[config.mk]
export PLATFORM = ihp-sg13g2
export DESIGN_NAME = keypad_emulator
export DESIGN_NICKNAME = d
export VERILOG_FILES = /design/src/rtl/keypad_emulator.sv
export SDC_FILE = /design/constraint.sdc
export NUM_CORES = 1
export LEC_CHECK = 0
export BUFFER_PORTS_ARGS = -buffer_cell sg13g2_buf_2
export CAP_MARGIN = 20
export CORE_MARGIN = 20
export CORE_UTILIZATION = 61
export DETAILED_ROUTE_END_ITERATION = 8
export GPL_TIMING_DRIVEN = 0
export PLACE_DENSITY = 0.86
export SLEW_MARGIN = 20
export SYNTH_ARGS = -nofsm -noshare
export SYNTH_HDL_FRONTEND = slang
export SYNTH_SLANG_ARGS = --single-unit
[constraint.sdc]
create_clock -name clk -period 4 [get_ports clk]
set_clock_uncertainty 0.05 [all_clocks]
set_input_delay 0.6 -clock clk [delete_from_list [all_inputs] [get_ports clk]]
set_output_delay 0.6 -clock clk [all_outputs]
set_load 0.01 [all_outputs]
[src/rtl/keypad_emulator.sv]
// Emulates a 4x4 matrix keypad toward a column-scanning decoder, pressing commanded keys for timed holds.
// Optional contact bounce on press/release edges is enabled with `define KEYPAD_EMU_BOUNCE_EN.
module keypad_emulator #(
   parameter int clk_freq      = 50_000_000,
   parameter int tick_cycles   = clk_freq / 1000,
   parameter int release_ms    = 20,
   parameter int bounce_cycles = 1000
) (
   input  logic        clk,
   input  logic        rst,
   input  logic [3:0]  col,
   output logic [3:0]  row,
   input  logic        cmd_valid,
   input  logic [3:0]  cmd_key,
   input  logic [7:0]  cmd_hold,
   output logic        cmd_ready,
   input  logic        abort,
   output logic        busy,
   output logic        done,
   output logic [15:0] key_mask
);
   localparam int TW = (tick_cycles > 1) ? $clog2(tick_cycles) : 1;
   localparam int MW = 16;

   typedef enum logic [1:0] {IDLE = 2'd0, PRESS = 2'd1, GAP = 2'd2} state_t;

   state_t        state_r, state_nx;
   logic [TW-1:0] tick_cnt_r, tick_nx;
   logic [MW-1:0] ms_cnt_r, ms_nx;
   logic [15:0]   mask_nx;
   logic          tick_wrap, last_tick;
   logic [3:0]    col_meta_r, col_s;
   logic [15:0]   eff_s, eff_d1_r, eff_d2_r;

   // Row bit r goes low when any low column has its mapped key pressed.
   function automatic logic [3:0] row_of(input logic [3:0] cs, input logic [15:0] k);
      logic [3:0] low;
      low = ({4{~cs[3]}} & {k[1],  k[4],  k[7],  k[0]})
          | ({4{~cs[2]}} & {k[2],  k[5],  k[8],  k[15]})
          | ({4{~cs[1]}} & {k[3],  k[6],  k[9],  k[14]})
          | ({4{~cs[0]}} & {k[10], k[11], k[12], k[13]});
      return ~low;
   endfunction

   assign tick_wrap = (tick_cnt_r == TW'(tick_cycles - 1));
   assign last_tick = tick_wrap && (ms_cnt_r == MW'(1));
   assign cmd_ready = (state_r == IDLE);
   assign busy      = (state_r != IDLE);
   assign done      = (state_r == GAP) && last_tick;

   // Next-state and counter logic for the press/gap sequencer.
   always_comb begin
      state_nx = state_r;
      tick_nx  = tick_cnt_r;
      ms_nx    = ms_cnt_r;
      mask_nx  = key_mask;
      case (state_r)
         IDLE: begin
            tick_nx = '0;
            if (cmd_valid) begin
               state_nx = PRESS;
               mask_nx  = 16'd1 << cmd_key;
               ms_nx    = (cmd_hold == 8'd0) ? MW'(1) : MW'(cmd_hold);
            end else begin
               state_nx = IDLE;
            end
         end
         PRESS: begin
            if (abort || last_tick) begin
               state_nx = GAP;
               mask_nx  = 16'd0;
               ms_nx    = MW'(release_ms);
               tick_nx  = '0;
            end else begin
               tick_nx = tick_wrap ? '0 : tick_cnt_r + TW'(1);
               ms_nx   = tick_wrap ? ms_cnt_r - MW'(1) : ms_cnt_r;
            end
         end
         GAP: begin
            if (last_tick) begin
               state_nx = IDLE;
               ms_nx    = '0;
               tick_nx  = '0;
            end else begin
               tick_nx = tick_wrap ? '0 : tick_cnt_r + TW'(1);
               ms_nx   = tick_wrap ? ms_cnt_r - MW'(1) : ms_cnt_r;
            end
         end
         default: begin
            state_nx = IDLE;
            mask_nx  = 16'd0;
            ms_nx    = '0;
            tick_nx  = '0;
         end
      endcase
   end

   // Sequencer state register; reset releases the key at once.
   always_ff @(posedge clk or posedge rst) begin
      if (rst) begin
         state_r    <= IDLE;
         tick_cnt_r <= '0;
         ms_cnt_r   <= '0;
         key_mask   <= 16'd0;
      end else begin
         state_r    <= state_nx;
         tick_cnt_r <= tick_nx;
         ms_cnt_r   <= ms_nx;
         key_mask   <= mask_nx;
      end
   end

   // Key state is delayed two cycles to match the column synchronizer, so row follows both by 3 cycles.
   always_ff @(posedge clk or posedge rst) begin
      if (rst) begin
         col_meta_r <= 4'hF;
         col_s      <= 4'hF;
         eff_d1_r   <= 16'd0;
         eff_d2_r   <= 16'd0;
         row        <= 4'hF;
      end else begin
         col_meta_r <= col;
         col_s      <= col_meta_r;
         eff_d1_r   <= eff_s;
         eff_d2_r   <= eff_d1_r;
         row        <= row_of(col_s, eff_d2_r);
      end
   end

`ifdef KEYPAD_EMU_BOUNCE_EN
   localparam int BW = $clog2(bounce_cycles + 1);

   logic [7:0]    lfsr_r;
   logic [BW-1:0] phase_r;
   logic [3:0]    key_r;
   logic          in_window;

   // LFSR x^8+x^6+x^5+x^4+1, cycles-into-phase counter, and the key held across PRESS and GAP.
   always_ff @(posedge clk or posedge rst) begin
      if (rst) begin
         lfsr_r  <= 8'hA5;
         phase_r <= '0;
         key_r   <= 4'd0;
      end else begin
         lfsr_r <= {lfsr_r[6:0], lfsr_r[7] ^ lfsr_r[5] ^ lfsr_r[4] ^ lfsr_r[3]};
         if (state_nx != state_r) begin
            phase_r <= '0;
         end else if (phase_r != BW'(bounce_cycles)) begin
            phase_r <= phase_r + BW'(1);
         end else begin
            phase_r <= phase_r;
         end
         if (cmd_ready && cmd_valid) begin
            key_r <= cmd_key;
         end else begin
            key_r <= key_r;
         end
      end
   end

   assign in_window = (state_r != IDLE) && (phase_r < BW'(bounce_cycles));
   assign eff_s     = in_window ? (lfsr_r[0] ? (16'd1 << key_r) : 16'd0) : key_mask;
`else
   // Bounce window length has no effect in the clean build.
   localparam int unused_bounce_cycles = bounce_cycles;
   assign eff_s = key_mask;
`endif

endmodule

==> impl_metrics.yaml <==
floorplanning:
  io_pins: 43
  initial_utilization: 0.6406
  core_area_um2: 10880
  die-area_um2: 21570
  die_y_um: 146.9
  taps: 0
  rows: 27
  chipWidth_um: 146.9
synthesis:
  yosysSeqAreaShare: 0.6610
  syn_area_per_cell_um2: 20.37
  synth_cells: 342
  yosys_warnings: 1
  ys_types: 33
  ys_ff_latch: 94
  syn_area_um2: 6967
  synth_nets: 362
min_path:
  hp-start: "eff_d1_r[14]$_DFF_PP0_"
  hold_end: "eff_d2_r[14]$_DFF_PP0_"
  hold_depth: 0
  worstHoldPathType: "reg2reg"
sta:
  slew_viol_final: 0
  maxSlewHeadroom: 0.8111
  rsz0062_at_grt: "no"
  fmax_mhz: 440.5
  setup_viol: 0
  hold_viol: 0
  finalCritPeriodShare: 0.5676
  fin_ws_ns: 1.730
  drv_fanout: 1
  tns_ns: 0
  worst_pin_slew_ns: 0.4736
  period_minus_slack_ns: 2.270
routing:
  routed_via_density: 6.278
  dr_total_vias: 2668
  remaining_drc_errors: 0
  wl_per_cell_um: 25.43
  drt-initial-drc-count: 173
  drt_pass1_iterations: 4
  totalWireLength_um: 10810
  route.antenna.remaining_nets: 0
setup_path:
  rrSetupSlack_ns: 1.96
  path_buf_inv: 2
  worst-path-max-fanout: 7
  crit_path_max_incr_delay_ns: 0.35
  critPathTopFamily: "simple AND/OR/NAND/NOR gates"
  critPathKind: "reg2out"
  crit_chain: "and4_1 -> buf_8 -> nand4_1 -> or4_2 -> nor2_1 -> buf_2"
  end_kind: "primary output"
  worstPathRequired_ns: 3.35
  worst_ep_arrival_time_ns: 1.62
  r2r-start: "tick_cnt_r[2]$_DFF_PP0_"
  cp-start-kind: "flip-flop"
  ff2ff_path_depth: 11
  slowest_stage: "or4_2"
  r2r_end: "key_mask[2]$_DFFE_PP0P_"
clock_tree:
  tritoncts: "built"
  cts.htree.levels: 4
  post-cts-setup-buffers: 0
  holdBufCountCts: 0
  cts_buffer_depth: 2
  cts_resized: 0
  clk_latency_ns: 0.33
  clk_pin_slew_ns: 0.03
  clkSinkCount: 94
  numCtsBuffers: 17
  clockRootBuffer: "buf_4"
outcome:
  outcome: "finished, violations left"
  violations: "fanout limit"
run:
  cap_violations: 0
power:
  power_frac_seq: 0.698
  ir_worst_vdd_mv: 2.379
  power_density_nw_per_um2: 229.9
  p_clk_frac: 0.283
  p_sw_uw: 238.0
  combPwrFrac: 0.018
  p_int_uw: 1581
  power.leakage_uw: 0.2376
  switching_share: 0.1308
cells_and_area:
  drive_above_1_share: 0.1600
  finalInstanceArea_um2: 7911
  fillers: 460
  area_delta_synth_final_pct: 13.54
  layout.nets: 445
  diodes: 0
  fin_util: 0.7274
grt:
  antenna_found_initial: 0
  grt_pass1_vias: 2707
  grt_pass1_wl_um: 17500
  grt_max_degree: 17
  track_usage: 0.07194
  grt-ovfl-total: 0
place:
  gp_congestion: 0.4932
  dpl_cell_area_um2: 7508
  dp_slack_ns: 1.905
  io_buffers: 42
  dp_hpwl_um: 8252
-- sequential cells by signal, summed over array words and instances, names as in the netlist --
| register | flops |
|---|---|
| col_s | 4 |
| state_r | 2 |
| eff_d1_r | 16 |
| row | 4 |
| key_mask | 16 |
| col_meta_r | 4 |
| eff_d2_r | 16 |
| ms_cnt_r | 16 |
| tick_cnt_r | 16 |
-- metrics by stage --
| stage | hold slack (ns) | total power (uW) | cells |
|---|---|---|---|
| floorplan | 0.1336 | 1302 | 342 |
| global placement | 0.1342 | 1317 | 384 |
| detailed placement | 0.1342 | 1317 | 406 |
| CTS | 0.1376 | 1830 | 425 |
| global route | 0.1411 | 1865 | 425 |
| finish | 0.1419 | 1819 | 425 |
-- power groups by stage --
stage	logic (uW)	registers [uW]	clock network [uW]
floorplan	16.7	1290	0
CTS	33.5	1270	527
detailed placement	33.4	1280	0
global placement	27.8	1290	0
global route	36.9	1270	559
finish	33.3	1270	516
-- cell type report --
cell class / count / area, um2 / share of cell area
clock buffers: 17 / 391.9 / 0.04954
flip-flops and latches: 94 / 4605 / 0.5821
multi-input cells: 223 / 2185 / 0.2761
repair buffers: 64 / 540.7 / 0.06835
plain buffers: 8 / 85.28 / 0.01078
clock inverters: 2 / 10.89 / 0.001376
inverters: 17 / 92.53 / 0.01170
-- logic make-up (layout without fill, tap and decap cells) --
group                     Yosys count  after routing  share of synthesized area
and+or+nand+nor                   145            145                     0.1875
muxes                               1              1                   0.002604
DFF                                94             94                     0.6610
xor gates and xnor gates           20             20                    0.04167
buffers and inverters              25            108                    0.02552
AOI/OAI and AO/OA                  57             57                    0.08171
-- worst max-delay path by stage --
stage                                 start                  endpoint  cells after the start
CTS                 tick_cnt_r[2]$_DFF_PP0_                      done                      6
finish              tick_cnt_r[2]$_DFF_PP0_                      done                      6
global placement                        rst    state_r[0]$_DFFE_PP0P_                      2
global route        tick_cnt_r[0]$_DFF_PP0_                      done                      6
detailed placement                cmd_valid  ms_cnt_r[13]$_DFFE_PP0P_                      8
floorplan                               rst   col_meta_r[0]$_DFF_PP1_                      1
-- routing by layer --
| metal | global-route usage | share of wire | vias up | routed length, um |
|---|---|---|---|---|
| Metal5 | 0 | 0 | - | 0 |
| Metal4 | 0.0008595 | 0.035 | 0 | 373 |
| Metal3 | 0.1134 | 0.43 | 70 | 4644 |
| Metal2 | 0.1820 | 0.54 | 1189 | 5788 |
| Metal1 | - | - | 1409 | - |
-- placed cells by master (no fill, tap or decap), drive strengths merged --
cell and n:
nand3b 6, or4 3, nor2b 8, a21oi 10, xnor2 6, nor2 34, mux2 1, a22oi 12
or3 5, nor4 6, and4 4, nand2 36, buf 89, a21o 4, nor3 4, inv 19
xor2 14, nand2b 11, nand4 4, o21ai 29, and2 7, dfrbpq 94, or2 5, a221oi 2
nand3 12
-- cell usage after synthesis --
| library cell | count | area (um2) |
|---|---|---|
| or4_2 | 1 | 16.33 |
| buf_4 | 1 | 14.52 |
| or3_1 | 5 | 63.50 |
| nor2_1 | 34 | 246.8 |
| a22oi_1 | 12 | 130.2 |
| inv_1 | 17 | 92.53 |
| nand3b_1 | 6 | 76.20 |
| buf_8 | 1 | 23.59 |
| nand2_1 | 36 | 261.3 |
| or2_1 | 4 | 36.29 |
| or4_1 | 2 | 29.03 |
| nand2b_1 | 11 | 99.79 |
| nand4_1 | 4 | 43.55 |
| nor3_1 | 3 | 27.22 |
| buf_1 | 4 | 29.03 |
| or2_2 | 1 | 10.89 |
| a221oi_1 | 2 | 29.03 |
| and2_1 | 7 | 63.50 |
| dfrbpq_1 | 94 | 4605 |
| nor4_2 | 1 | 21.77 |
| a21o_1 | 4 | 50.80 |
| a21oi_1 | 9 | 81.65 |
| xnor2_1 | 6 | 87.09 |
| nor4_1 | 5 | 54.43 |
| nor2b_1 | 8 | 72.58 |
| nand3_1 | 12 | 108.9 |
| buf_2 | 2 | 18.14 |
| mux2_1 | 1 | 18.14 |
| and4_1 | 4 | 58.06 |
| a21oi_2 | 1 | 14.52 |
| o21ai_1 | 29 | 263.1 |
| nor3_2 | 1 | 16.33 |
| xor2_1 | 14 | 203.2 |
No activity file was read; power rests on OpenSTA's default activity.
